`src/rtl/eth_txbackoff_ctrl.sv`:
```
// Half/full duplex transmit scheduler: inter-packet gap, collision retry counting
// and truncated binary exponential backoff driven by a free-running 10-bit LFSR.
module eth_txbackoff_ctrl #(
    parameter int unsigned SLOT_NIBBLES = 128,
    parameter logic [9:0]  LFSR_SEED    = 10'h3FF
) (
    input  logic       MTxClk,
    input  logic       Reset,
    input  logic       TxReq,
    input  logic       TxDoneIn,
    input  logic       CollisionIn,
    input  logic       CarrierSense,
    input  logic       FullD,
    input  logic       NoBckof,
    input  logic [3:0] MaxRet,
    input  logic [6:0] IPGT,
    output logic       TxStart,
    output logic       TxOk,
    output logic       TxAbort,
    output logic [3:0] RetryCnt,
    output logic       Busy,
    output logic       InBackoff
);

    typedef enum logic [1:0] {
        ST_IDLE    = 2'd0,
        ST_IPG     = 2'd1,
        ST_ACTIVE  = 2'd2,
        ST_BACKOFF = 2'd3
    } state_t;

    localparam logic [6:0] NIB_LAST = 7'(SLOT_NIBBLES - 1);

    state_t     state_r, state_s;
    logic [6:0] ipg_cnt_r, ipg_cnt_s;
    logic [6:0] nib_cnt_r, nib_cnt_s;
    logic [9:0] slot_cnt_r, slot_cnt_s;
    logic [3:0] retry_r, retry_s;
    logic [9:0] lfsr_r, lfsr_s;
    logic       tx_start_r, tx_start_s;
    logic       tx_ok_r, tx_ok_s;
    logic       tx_abort_r, tx_abort_s;
    logic       busy_r, busy_s;
    logic       in_backoff_r, in_backoff_s;
    logic [6:0] ipg_last_s;
    logic       carrier_block_s;
    logic [3:0] retry_inc_s;

    // Backoff window mask 2^k-1, with k saturating at 10 retries.
    function automatic logic [9:0] backoff_mask(input logic [3:0] retry);
        logic [9:0] mask;
        if (retry >= 4'd10) begin
            mask = 10'h3FF;
        end else begin
            mask = (10'd1 << retry) - 10'd1;
        end
        return mask;
    endfunction

    // Next-state, counter and output decode.
    always_comb begin
        state_s         = state_r;
        ipg_cnt_s       = ipg_cnt_r;
        nib_cnt_s       = nib_cnt_r;
        slot_cnt_s      = slot_cnt_r;
        retry_s         = retry_r;
        lfsr_s          = {lfsr_r[8:0], lfsr_r[9] ^ lfsr_r[6]};
        tx_start_s      = 1'b0;
        tx_ok_s         = 1'b0;
        tx_abort_s      = 1'b0;
        ipg_last_s      = (IPGT == 7'd0) ? 7'd0 : (IPGT - 7'd1);
        carrier_block_s = CarrierSense & ~FullD;
        retry_inc_s     = retry_r + 4'd1;

        case (state_r)
            ST_IDLE: begin
                if (TxReq && !carrier_block_s) begin
                    state_s   = ST_IPG;
                    retry_s   = 4'd0;
                    ipg_cnt_s = 7'd0;
                end else begin
                    state_s = ST_IDLE;
                end
            end
            ST_IPG: begin
                // A sensed carrier restarts the gap; >= tolerates IPGT shrinking mid-count.
                if (carrier_block_s) begin
                    ipg_cnt_s = 7'd0;
                end else if (ipg_cnt_r >= ipg_last_s) begin
                    tx_start_s = 1'b1;
                    ipg_cnt_s  = 7'd0;
                    state_s    = ST_ACTIVE;
                end else begin
                    ipg_cnt_s = ipg_cnt_r + 7'd1;
                end
            end
            ST_ACTIVE: begin
                if (CollisionIn) begin
                    if (retry_r >= MaxRet) begin
                        tx_abort_s = 1'b1;
                        state_s    = ST_IDLE;
                    end else begin
                        retry_s    = retry_inc_s;
                        slot_cnt_s = NoBckof ? 10'd0 : (lfsr_r & backoff_mask(retry_inc_s));
                        nib_cnt_s  = 7'd0;
                        state_s    = ST_BACKOFF;
                    end
                end else if (TxDoneIn) begin
                    tx_ok_s = 1'b1;
                    state_s = ST_IDLE;
                end else begin
                    state_s = ST_ACTIVE;
                end
            end
            ST_BACKOFF: begin
                if (slot_cnt_r == 10'd0) begin
                    ipg_cnt_s = 7'd0;
                    state_s   = ST_IPG;
                end else if (nib_cnt_r == NIB_LAST) begin
                    nib_cnt_s  = 7'd0;
                    slot_cnt_s = slot_cnt_r - 10'd1;
                    if (slot_cnt_r == 10'd1) begin
                        ipg_cnt_s = 7'd0;
                        state_s   = ST_IPG;
                    end else begin
                        state_s = ST_BACKOFF;
                    end
                end else begin
                    nib_cnt_s = nib_cnt_r + 7'd1;
                end
            end
            default: begin
                state_s = ST_IDLE;
            end
        endcase

        busy_s       = (state_s != ST_IDLE);
        in_backoff_s = (state_s == ST_BACKOFF);
    end

    // State, counters, LFSR and registered outputs.
    always_ff @(posedge MTxClk) begin
        if (Reset) begin
            state_r      <= ST_IDLE;
            ipg_cnt_r    <= 7'd0;
            nib_cnt_r    <= 7'd0;
            slot_cnt_r   <= 10'd0;
            retry_r      <= 4'd0;
            lfsr_r       <= LFSR_SEED;
            tx_start_r   <= 1'b0;
            tx_ok_r      <= 1'b0;
            tx_abort_r   <= 1'b0;
            busy_r       <= 1'b0;
            in_backoff_r <= 1'b0;
        end else begin
            state_r      <= state_s;
            ipg_cnt_r    <= ipg_cnt_s;
            nib_cnt_r    <= nib_cnt_s;
            slot_cnt_r   <= slot_cnt_s;
            retry_r      <= retry_s;
            lfsr_r       <= lfsr_s;
            tx_start_r   <= tx_start_s;
            tx_ok_r      <= tx_ok_s;
            tx_abort_r   <= tx_abort_s;
            busy_r       <= busy_s;
            in_backoff_r <= in_backoff_s;
        end
    end

    assign TxStart   = tx_start_r;
    assign TxOk      = tx_ok_r;
    assign TxAbort   = tx_abort_r;
    assign RetryCnt  = retry_r;
    assign Busy      = busy_r;
    assign InBackoff = in_backoff_r;

endmodule

```
`config.mk`:
```
export PLATFORM = asap7
export DESIGN_NAME = eth_txbackoff_ctrl
export DESIGN_NICKNAME = d
export VERILOG_FILES = /design/src/rtl/eth_txbackoff_ctrl.sv
export SDC_FILE = /design/constraint.sdc
export NUM_CORES = 1
export LEC_CHECK = 0
export BUFFER_PORTS_ARGS = -buffer_cell BUFx2_ASAP7_75t_R
export CORE_MARGIN = 1
export CORE_UTILIZATION = 54
export CORNER = TC
export DETAILED_ROUTE_END_ITERATION = 10
export PLACE_DENSITY_LB_ADDON = 0.3
export SLEW_MARGIN = 20
export SYNTH_ARGS = -nofsm -noshare
export SYNTH_HDL_FRONTEND = slang
export SYNTH_SLANG_ARGS = --single-unit
```
`constraint.sdc`:
```
# times in ps, capacitances in fF
create_clock -name MTxClk -period 300 [get_ports MTxClk]
set_clock_uncertainty 5 [all_clocks]
set_input_delay 30 -clock MTxClk [delete_from_list [all_inputs] [get_ports MTxClk]]
set_output_delay 30 -clock MTxClk [all_outputs]
set_load 3 [all_outputs]
```
**Word level (Yosys, flattened, before mapping)**

Cells that the tools add are included.

- Add/subtract/negate cells: 6
- Order comparisons: 3
- Equality and inequality tests: 13
- Shift-type cells: 1
- Muxes and demuxes: 40
- Bitwise gates (word level): 7
- Reductions and logical operators: 16

Operators by type and width:

| cell | number |
|---|---|
| $mux W10 | 9 |
| $mux W7 | 11 |
| $pmux W7 S3 | 1 |
| $pmux W10 S2 | 1 |
| $sub A10 B1 Y10 const B | 2 |
| $mux W2 | 8 |
| $add A7 B1 Y7 const B | 2 |
| $pmux W7 S2 | 1 |
| $mux W4 | 3 |
| $reduce_and A4 Y1 | 3 |
| $and A10 B10 Y10 | 1 |
| $eq A10 B1 Y1 const B | 1 |
| $logic_not A10 Y1 | 1 |
| $ne A2 B2 Y1 const B | 5 |
| $shl A1 B4 Y10 const A | 1 |
| $reduce_or A3 Y1 | 3 |
| $pmux W2 S4 | 1 |
| $pmux W4 S2 | 1 |
| $eq A7 B7 Y1 const B | 1 |
| $ge A7 B7 Y1 | 1 |
| $logic_not A7 Y1 | 1 |
| $sub A7 B1 Y7 const B | 1 |
| $eq A2 B2 Y1 const B | 3 |
| $ne A3 B3 Y1 const B | 2 |
| 14 further kinds | 22 |

- Register bits after elaboration: 45
- Word-level logic and storage cells: 97

**Logic depth before layout (Yosys ltp)**

Gate-level depths: netlist of the first run.

- Depth after elaboration: 12
- Gate-level depth with buffers: 11

**Worst setup path after synthesis of the first run**

No wires, ideal clock.

- Kind: reg-to-reg
- From: register retry_r[1] (netlist: RetryCnt[1])
- To: register slot_cnt_r[2]
- Library setup time: 21.6 ps
- Arrival time: 303.7 ps
- Required time: 273.4 ps
- Slack: -30.2 ps
- Cell stages (with the launch flop): 12
- Period minus slack after synthesis: 330.2 ps
- Path through: DFFHQNx1 BUFx6f AO22x2 AO22x2 MAJx2 AND3x2 BUFx6f OA22x2 BUFx6f BUFx6f AO21x1 AOI21x1

- Longest elaborated chain between the ends: 12
- Elaborated cells on any way between the ends: 16

Ends and longest elaborated chain:

| what | line | text |
|---|---|---|
| start, declared | 38 | `logic [3:0] retry_r, retry_s;` |
| start signal, assigned | 160 | `retry_r <= retry_s;` |
| $add A4 B1 Y4 | 73 | `retry_inc_s = retry_r + 4'd1;` |
| $shl A1 B4 Y10 | 55 | `mask = (10'd1 << retry) - 10'd1;` |
| $sub A10 B1 Y10 | 55 |  |
| $mux W10 | 52 | `if (retry >= 4'd10) begin` |
| $mux W10 | 99 | `if (retry_r >= MaxRet) begin` |
| $mux W10 | 98 | `if (CollisionIn) begin` |
| $mux W10 | 75 | `case (state_r)` |
| $and A10 B10 Y10 | 104 | `slot_cnt_s = NoBckof ? 10'd0 : (lfsr_r & backoff_mask(retry_inc_s));` |
| $mux W10 | 104 |  |
| $mux W10 | 99 |  |
| $mux W10 | 98 |  |
| $pmux W10 S2 | 75 |  |
| end signal, assigned | 159 | `slot_cnt_r <= slot_cnt_s;` |
| end, declared | 37 | `logic [9:0] slot_cnt_r, slot_cnt_s;` |

Several ways; a longest one is shown, not always the timed one. The select of a mux whose other input is x is not followed.
A chain may end at the register's enable or synchronous reset.

**Worst setup path after layout of the first run**

- From: register retry_r[1] (netlist: RetryCnt[1])
- To: register slot_cnt_r[6]

Same word-level chain as after synthesis.

==> results.md, run 1 <==
- Worst Setup SP: RetryCnt[1]
- # diodes: 0
- Die area: 110 um2
- CP Capture Type: flop
- Reg2reg setup slack: -3 ps
- Yosys cell types: 36
- Crit-path cells: OA22x2, AO22x2, MAJx2, AND3x4, OA22x2, BUFx6f, AO21x1, AOI21x1
- Violated checks: setup timing
- CP max-delay cell: DFFHQNx1
- Area share of fa/ha/maj cells after synthesis: 0.336%
- Grt total ovfl: 0
- Die width: 10.5 um
- Drt drc: 0
- CP Class: flop to flop
- RSZ-0062 raised after global routing: yes
- Drt pass-1 iters: 4
- Setup TNS: -7.52 ps
- Post-Layout Cell Count: 449
- Area leader, netlist: DFFHQNx1
- Seq/Total Area, Yosys: 33.6%
- Dominant cells by area after synthesis: DFFHQNx1 (34%), AO21x1 (6.5%), NAND2x1 (5.2%)
- Critical Path Source Type: flop
- Post-synth top flop: DFFHQNx1
- Row count: 31
- Skew-Pair Late Insertion Delay: 57 ps
- Post-Syn Area: 39.1 um2
- Routed WL per cell: 1.69 um
- Number of I/O port buffers: 27
- First-pass GRT wire length: 1.28 mm
- Synthesized-area fraction occupied by and/or/nand/nor cells: 24.6%
- R2R Path End: slot_cnt_r[6]
- Clock sink count: 45
- Max-slew violation count: 0
- Inserted Clock Buffers: 5
- M4 routed WL: 71 um
- Ports: 28
- Status: finished with violations
- Tmin final: 303 ps
- Layout fillers: 400
- Share of cells above drive strength 1: 42.4%
- Post-Route WL: 757 um
- Vias in the first global route: 2903
- Clk slew on worst S/H paths: 45 ps
- Fmax: 3300 MHz
- CTS tree: done
- WL M2: 283 um
- Nets: 405
- CP dominant cell by count: OA22x2
- Max VDD drop: 0.00383 V
- Syn. warnings: 1
- Worst Setup EP: slot_cnt_r[6]
- Core area: 71.0 um2
- Clk buf depth: 2
- Vias/cell: 6.75
- # setup viols final: 4
- Worst-Margin Slew: 74.6 ps
- RR Startpoint: RetryCnt[1]
- Leakage: 50.3 nW
- Critical Path Max Stage Delay: 67 ps
- Max FO, Critical Path: 5
- CP arrival: 340 ps
- H-tree levels: 2
- Hold Crit Class: input port to flop
- Area grow syn2layout: 22.5%
- Compound-Gate Fraction of Synth Area: 30.4%
- Max layer used: M5
- HPWL Detailed: 591 um
- Antenna Nets Post-Route: 0
- Largest net degree at the start of global routing: 27
- Final worst-path setup slack: -3.49 ps
- Wire length on M3: 382 um
- Syn_area_per_cell: 0.127 um2
- CP required: 336 ps
- PD cells: 7330 mW/mm2
- Post-synth top cells: DFFHQNx1 (45), AO21x1 (29), INVx1 (25)
- Rel. slew slack: 76.7%
- Placed cells: 429
- Most common cell in the netlist: DFFHQNx1
- Register-to-Register Path Depth: 8
- Power, Total: 350 uW
- Number of synthesized register bits: 45
- Worst hold slack: 11.4 ps
- Largest family of logic cells by synthesized area: compound AO/OA/AOI/OAI gates
- Async SR Flop Fraction: 0%
- Die Y: 10.5 um
- Register area: 13.1 um2
- Crit path buf inv count: 1
- Final core occ: 67.4%
- Starting DRT DRC Count: 47
- GP Congestion: 0.571
- Hold Vio Cnt, Final: 0
- Final Cycle Share: 101%
- Worst path depth: 8
- CP delay by family, top: compound AO/OA/AOI/OAI gates
- Vias: 3031
- Post-synth top area share: 33.6%
- Area of the multi-input gates: 23.7 um2
- Syn Inst Count: 308
- Max-Cap Viols: 0
- Tot GR Track Use: 8.76%
- Initial core utilization: 55.0%
- CTS root buffer: BUFx2
- Post-Syn Nets: 327
- XOR/XNOR share of the synthesized area: 4.93%
cell usage in the layout, fill, tap and decap left out, drive strengths merged, types with 4 or more instances in the layout:
cell,synthesis,layout
OR3,19,19
AOI211,4,4
AOI21,11,11
OA21,15,15
AND3,19,19
NAND2,23,23
NOR2,15,15
OR2,8,8
DFFHQN,45,45
BUF,13,91
XOR2,9,9
AO21,29,29
AO32,10,10
OAI21,9,9
AND2,11,11
OA211,14,14
INV,26,27
sequential cells by signal, indices dropped and copies added, names as in the netlist:
signal / cells
lfsr_r: 10
slot_cnt_r: 10
ipg_cnt_r: 7
nib_cnt_r: 7
RetryCnt: 4
state_r: 2
Busy: 1
InBackoff: 1
TxAbort: 1
TxOk: 1
TxStart: 1
final cells by class:
| type | count | share of cell area (%) |
|---|---|---|
| Sequential cell | 45 | 27.4 |
| Tap cell | 62 | 3.78 |
| Clock buffer | 7 | 1.92 |
| Timing Repair Buffer | 84 | 14.8 |
| Clock inverter | 1 | 0.152 |
| Inverter | 26 | 2.41 |
| Multi-Input combinational cell | 224 | 49.5 |
worst min path at each step:
| stage | from | end | slack, ps | cells after the start |
|---|---|---|---|---|
| global route | Reset | nib_cnt_r[0] | 10 | 4 |
| detailed placement | lfsr_r[7] | lfsr_r[8] | 46 | 1 |
| CTS | Reset | nib_cnt_r[0] | 10 | 4 |
| finish | Reset | nib_cnt_r[0] | 11 | 4 |
| global placement | lfsr_r[7] | lfsr_r[8] | 46 | 1 |
| floorplan | TxDoneIn | TxOk | 28 | 1 |
worst register-to-register path, stage delays in order, from the launching register on:
cell and delay [ps]:
DFFHQNx1 67, OA22x2 31, AO22x2 27, MAJx2 34, AND3x4 29, OA22x2 35, BUFx6f 25, AO21x1 23
AOI21x1 12
where the power goes:
group | total [mW] | switching [mW] | internal (mW)
clock | 0.118 | 0.0607 | 0.0574
sequential | 0.183 | 0.00373 | 0.179
combinational | 0.0492 | 0.0246 | 0.0245
per-layer routing:
metal	vias to the layer above	global-route usage [%]
M3	152	18.5
M1	1260	-
M7	-	0
M5	0	1.95
M2	1595	19.6
M4	24	2.17
M6	0	0
per-stage QoR:
| step | worst slack [ps] | cell area (um2) |
|---|---|---|
| after floorplan | -28.5 | 39.2 |
| after global placement | -5.57 | 45.7 |
| after detailed placement | -11.1 | 45.7 |
| after CTS | -0.992 | 47.6 |
| after global routing | -10.5 | 47.8 |
| final | -3.49 | 47.8 |
cells by family after synthesis:
group                      after synthesis
DFF                                     45
and+or+nand+nor                        106
xor gates and xnor gates                12
adders and majority gates                1
buffers and inverters                   39
AOI/OAI and AO/OA                      105
repair_timing:
item | in CTS | in global routing
pin swaps | 3 | 9
hold buffers | 6 | 0
gates cloned | 1 | 0
hold endpoints to repair | 4 | 0
gates resized for setup | 2 | 1
endpoints found under the setup margin | 3 | 16
setup buffers | 2 | 3
Power figures use the tool's default switching activity.
==> run 2, diff against run 1 <==
--- a/config.mk
+++ b/config.mk
@@ -7,10 +7,11 @@
 export LEC_CHECK = 0
 export BUFFER_PORTS_ARGS = -buffer_cell BUFx2_ASAP7_75t_R
 export CORE_MARGIN = 1
-export CORE_UTILIZATION = 54
+export CORE_UTILIZATION = 50
 export CORNER = TC
 export DETAILED_ROUTE_END_ITERATION = 10
 export PLACE_DENSITY_LB_ADDON = 0.3
+export SKIP_CTS_REPAIR_TIMING = 1
 export SLEW_MARGIN = 20
 export SYNTH_ARGS = -nofsm -noshare
 export SYNTH_HDL_FRONTEND = slang
==> run 2 against run 1 <==
Effect of this change: the flow still finishes with violations (setup timing); cell area down 0.43%; count of clock-buffer cells in the layout down 2; routed wire length up 2.4%; global-route usage down 0.87 points; sequential share of layout area up 0.12 points; combinational power down 2%; first-iteration DRC count up 32%; sequential power about the same; via count up 2.9%; clock power down 26%; highest routed layer unchanged; worst hold slack worse by 4.9 ps.
==> results.md, run 2 (synthesized netlist as in run 1, its figures left out) <==
- Setup TNS: -7.71 ps (-0.186 ps)
- Grt total ovfl: 0 (unchanged)
- Starting DRT DRC Count: 62 (+32%)
- Clk buf depth: 2 (unchanged)
- Max VDD drop: 0.00217 V (-43%)
- CP max-delay cell: DFFHQNx1
- Post-Route WL: 775 um (+2.4%)
- # setup viols final: 6 (+2)
- M4 routed WL: 61 um (-14%)
- Violated checks: setup timing
- Vias: 3118 (+2.9%)
- Leakage: 50.2 nW (-0.34%)
- CP arrival: 343 ps (+3 ps)
- CTS tree: done
- Worst hold slack: 6.55 ps (-4.87 ps)
- Most frequent cells in the layout: BUFx3 (49), DFFHQNx1 (45), BUFx2 (37)
- Die Y: 10.8 um (+3.2%)
- Hold Vio Cnt, Final: 0 (unchanged)
- GP Congestion: 0.552 (-3.3%)
- RSZ-0062 raised after global routing: yes
- Max-Cap Viols: 0 (unchanged)
- Final worst-path setup slack: -2.14 ps (+1.35 ps)
- Final Cycle Share: 101% (-0.45 points)
- Ports: 28 (unchanged)
- Critical Path Source Type: flop
- CP Class: flop to flop
- Vias in the first global route: 2757 (-5.0%)
- PD cells: 6680 mW/mm2 (-8.8%)
- Critical Path Max Stage Delay: 65 ps (-2 ps)
- Placed cells: 430 (+0.23%)
- Post-Layout Cell Count: 452 (+0.67%)
- Rel. slew slack: 77.1% (+0.43 points)
- Crit-path cells: OA22x2, AO22x2, MAJx2, AND3x4, BUFx3, OAI22x1, AO221x1, OA211x2
- Largest regs: lfsr_r x10, slot_cnt_r x10
- Share of cells above drive strength 1: 42.3% (-0.11 points)
- Max-slew violation count: 0 (unchanged)
- Fmax: 3310 MHz (+0.45%)
- Clock sink count: 45 (unchanged)
- Die area: 117 um2 (+6.5%)
- Crit path buf inv count: 1 (unchanged)
- Row count: 32 (+3.2%)
- Final instance area: 47.6 um2 (-0.43%)
- Initial core utilization: 51.4% (-3.7 points)
- Area grow syn2layout: 21.9%
- WL M2: 325 um (+15%)
- Wire length on M3: 370 um (-3.1%)
- CTS root buffer: BUFx2
- Power, Total: 318 uW (-9.2%)
- First-pass GRT wire length: 1.25 mm (-1.9%)
- Routed WL per cell: 1.71 um (+1.7%)
- Core area: 76.0 um2 (+7.2%)
- Vias/cell: 6.90 (+2.2%)
- Inserted Clock Buffers: 5 (unchanged)
- Tmin final: 302 ps (-1.35 ps)
- CP delay by family, top: compound AO/OA/AOI/OAI gates
- CP Capture Type: flop
- Nets: 406 (+0.25%)
- Largest net degree at the start of global routing: 27 (unchanged)
- CP required: 341 ps (+5 ps)
- Antenna Nets Post-Route: 0 (unchanged)
- H-tree levels: 2 (unchanged)
- Status: finished with violations
- Drt drc: 0 (unchanged)
- Worst-Margin Slew: 73.2 ps (-1.37 ps)
- Max FO, Critical Path: 5 (unchanged)
- Hold Crit Class: input port to flop
- # diodes: 0 (unchanged)
- Leading cell type in the layout, fill and taps excluded: BUFx3
- Clk slew on worst S/H paths: 46 ps (about the same)
- Number of I/O port buffers: 27 (unchanged)
- HPWL Detailed: 591 um (about the same)
- Die width: 10.8 um (+3.2%)
- Placed Area: 45.7 um2 (about the same)
- Tot GR Track Use: 7.88% (-0.87 points)
- Skew-Pair Late Insertion Delay: 59 ps (about the same)
- Drt pass-1 iters: 3 (-1)
## run 2: tightest hold or removal path, cell delays in order
cell	delay, ps
BUFx2	15
BUFx3	32
AOI21x1	13
## run 2: layer usage
metal  share of wire, %  track usage (%)  vias to the layer above
M1                    -                -                     1262
M2                   42             19.7                     1681
M5                  2.2             1.91                        0
M4                  7.9             1.97                       24
M6                    0                0                        0
M3                   48             14.9                      151
M7                    0                0                        -
## run 2: final timing paths
kind               startpoint            end  slack [ps]  cells past startpoint
hold reg to reg     lfsr_r[7]      lfsr_r[8]          44                      1
hold / removal          Reset   nib_cnt_r[0]           7                      3
setup reg to reg  RetryCnt[1]  slot_cnt_r[0]          -2                      8
setup / recovery  RetryCnt[1]  slot_cnt_r[0]          -2                      8
## run 2: area by class of cell
cell class | count | area [um2]
fillers | 392 | 28.4
multi-input cells | 224 | 23.7
flip-flops and latches | 45 | 13.1
repair buffers | 85 | 7.20
well taps | 64 | 1.87
inverters | 26 | 1.15
clock buffers | 5 | 0.365
clock inverters | 3 | 0.262
## run 2: report_power, final
part | internal [mW] | switching, mW
Combinational | 0.0241 | 0.0240
Clock | 0.0224 | 0.0645
Sequential | 0.179 | 0.00383
## run 2: stage by stage
step | utilization, % | setup WS [ps]
after floorplan | - | -28.5
after global placement | 60.1 | -4.28
after detailed placement | 60.1 | -5.95
after CTS | 60.9 | -7.10
after global routing | 62.6 | -9.25
final | 62.6 | -2.14
==> run 3, diff against run 2 <==
--- a/config.mk
+++ b/config.mk
@@ -11,6 +11,7 @@
 export CORNER = TC
 export DETAILED_ROUTE_END_ITERATION = 10
 export PLACE_DENSITY_LB_ADDON = 0.3
+export SETUP_SLACK_MARGIN = 50.0
 export SKIP_CTS_REPAIR_TIMING = 1
 export SLEW_MARGIN = 20
 export SYNTH_ARGS = -nofsm -noshare
==> run 3 against run 2 <==
Effect of this change: the run still ends with setup timing unresolved; combinational power increased by 2%; worst hold slack improved by 1.9 ps; via count increased by 1.7%; critical path depth shrank 1; critical path type unchanged; critical endpoint is now ipg_cnt_r[4].
==> results.md, run 3 (synthesized netlist as in run 1, its figures left out) <==
- Status: finished with violations
- Initial core utilization: 51.4% (unchanged)
- First-pass GRT wire length: 1.26 mm (+0.64%)
- Tmin final: 307 ps (+5.08 ps)
- Die width: 10.8 um (unchanged)
- Final Cycle Share: 102% (+1.7 points)
- Vias in the first global route: 2865 (+3.9%)
- Register area: 13.1 um2 (unchanged)
- Hold Crit Class: input port to flop
- Leading cell type in the layout, fill and taps excluded: BUFx3
- Grt total ovfl: 0 (unchanged)
- Tot GR Track Use: 7.87% (-0.016 points)
- Area of the multi-input gates: 24.0 um2 (+1.4%)
- Largest regs: lfsr_r x10, slot_cnt_r x10
- Drt drc: 0 (unchanged)
- Drt pass-1 iters: 3 (unchanged)
- Die area: 117 um2 (unchanged)
- Starting DRT DRC Count: 71 (+15%)
- Nets: 411 (+1.2%)
- GR Util M3: 14.7% (-0.15 points)
- GP Congestion: 0.577 (+4.5%)
- Violated checks: setup timing
- Ports: 28 (unchanged)
- Row count: 32 (unchanged)
- Clk slew on worst S/H paths: 46 ps (about the same)
- # setup viols final: 9 (+3)
- Critical Path Source Type: flop
- Routed WL per cell: 1.71 um (about the same)
- Worst hold slack: 8.46 ps (+1.91 ps)
- HPWL Detailed: 589 um (-0.37%)
- Largest net degree at the start of global routing: 18 (-33%)
- Combinational power share: 14.8% (-0.3 points)
- Final worst-path setup slack: -7.22 ps (-5.08 ps)
- Max-slew violation count: 0 (unchanged)
- Worst-Margin Slew: 81.1 ps (+7.93 ps)
- Crit-path cells: AND4x1, AND5x1, OA22x2, OAI21x1, OR3x1, XOR2x2, OA211x2
- Sw Ratio: 26.7% (-2.3 points)
- CP arrival: 348 ps (+5 ps)
- Share of cells above drive strength 1: 43.5% (+1.2 points)
- Crit path buf inv count: 0 (-1)
- Core area: 76.0 um2 (unchanged)
- Rel. slew slack: 74.6% (-2.5 points)
- CP delay by family, top: simple AND/OR/NAND/NOR gates
- Area grow syn2layout: 25.0%
- CP Capture Type: flop
- Hold Vio Cnt, Final: 0 (unchanged)
- Leakage: 52.9 nW (+5.4%)
- Clock network fraction of design power: 30.0% (+2.7 points)
- # diodes: 0 (unchanged)
- GR peak layer: M2
- Inserted Clock Buffers: 5 (unchanged)
- CP Class: flop to flop
- CP required: 341 ps (about the same)
- Switching power: 88.4 uW (-4.2%)
- CP max-delay cell: DFFHQNx1
- PD cells: 6790 mW/mm2 (+1.7%)
- Max VDD drop: 0.00222 V (+2.4%)
- Most frequent cells in the layout: BUFx3 (51), DFFHQNx1 (45), BUFx2 (36)
- Vias: 3170 (+1.7%)
- Die Y: 10.8 um (unchanged)
- P_int: 243 uW (+7.7%)
- Clk buf depth: 2 (unchanged)
- GR Util M4: 2.01% (+0.033 points)
- Fmax: 3260 MHz (-1.7%)
- Post-Route WL: 783 um (+1.0%)
- Max-Cap Viols: 0 (unchanged)
- Layout fillers: 402 (+2.6%)
- M2 usage: 19.7% (+0.049 points)
- Max FO, Critical Path: 6 (+1)
- Antenna Nets Post-Route: 0 (unchanged)
- Sequential power share: 55.3% (-2.3 points)
- Number of I/O port buffers: 27 (unchanged)
- RSZ-0062 raised after global routing: yes
- CTS tree: done
- Final core occ: 64.2% (+1.6 points)
- H-tree levels: 2 (unchanged)
- Critical Path Max Stage Delay: 67 ps (about the same)
- Clock sink count: 45 (unchanged)
- Skew-Pair Late Insertion Delay: 60 ps (about the same)
- CTS root buffer: BUFx2
- Vias/cell: 6.94 (+0.56%)
run 3: power by group through the flow:
stage               sequential [mW]  combinational (mW)  clock [mW]
floorplan                     0.191              0.0326           0
global placement              0.191              0.0471           0
detailed placement            0.191              0.0474           0
CTS                           0.183              0.0476      0.0995
global route                  0.183              0.0511       0.105
finish                        0.183              0.0490      0.0994
run 3: stage by stage:
stage                     power [mW]  setup WS [ps]  cell area, um2  cells  setup TNS (ps)
after floorplan                0.223          -28.5            39.2    308            -190
after global placement         0.238          -3.74            45.7    430           -26.7
after detailed placement       0.239          -7.68            45.7    430           -59.4
after CTS                      0.330          -5.49            46.5    438           -22.8
after global routing           0.340          -11.0            48.8    457           -94.0
final                          0.332          -7.22            48.8    457           -40.1
run 3: worst min-delay path, delay by kind of cell:
kind / cells / cell delay (ps)
AO/OA/AOI/OAI: 1 / 14
buffers and inverters: 2 / 47
run 3: final timing paths:
path | from | end | slack, ps | depth (start not counted)
worst min-delay path | Reset | slot_cnt_r[6] | 8 | 3
worst max-delay path | slot_cnt_r[6] | ipg_cnt_r[4] | -7 | 7
worst min register to register | lfsr_r[5] | lfsr_r[6] | 41 | 1
worst max register to register | slot_cnt_r[6] | ipg_cnt_r[4] | -7 | 7
run 3: area by class of cell:
cell class              instances  area share [%]
inverters                      26            2.39
repair buffers                 90            16.2
clock inverters                 1           0.209
multi-input cells             224            49.1
well taps                      64            3.82
clock buffers                   7            1.40
flip-flops and latches         45            26.9
run 3: per-layer routing:
layer  wire length [um]  part of all wire, %
M7                    0                    0
M6                    0                    0
M5                   18                  2.3
M4                   70                  8.9
M3                  361                   46
M2                  332                   42
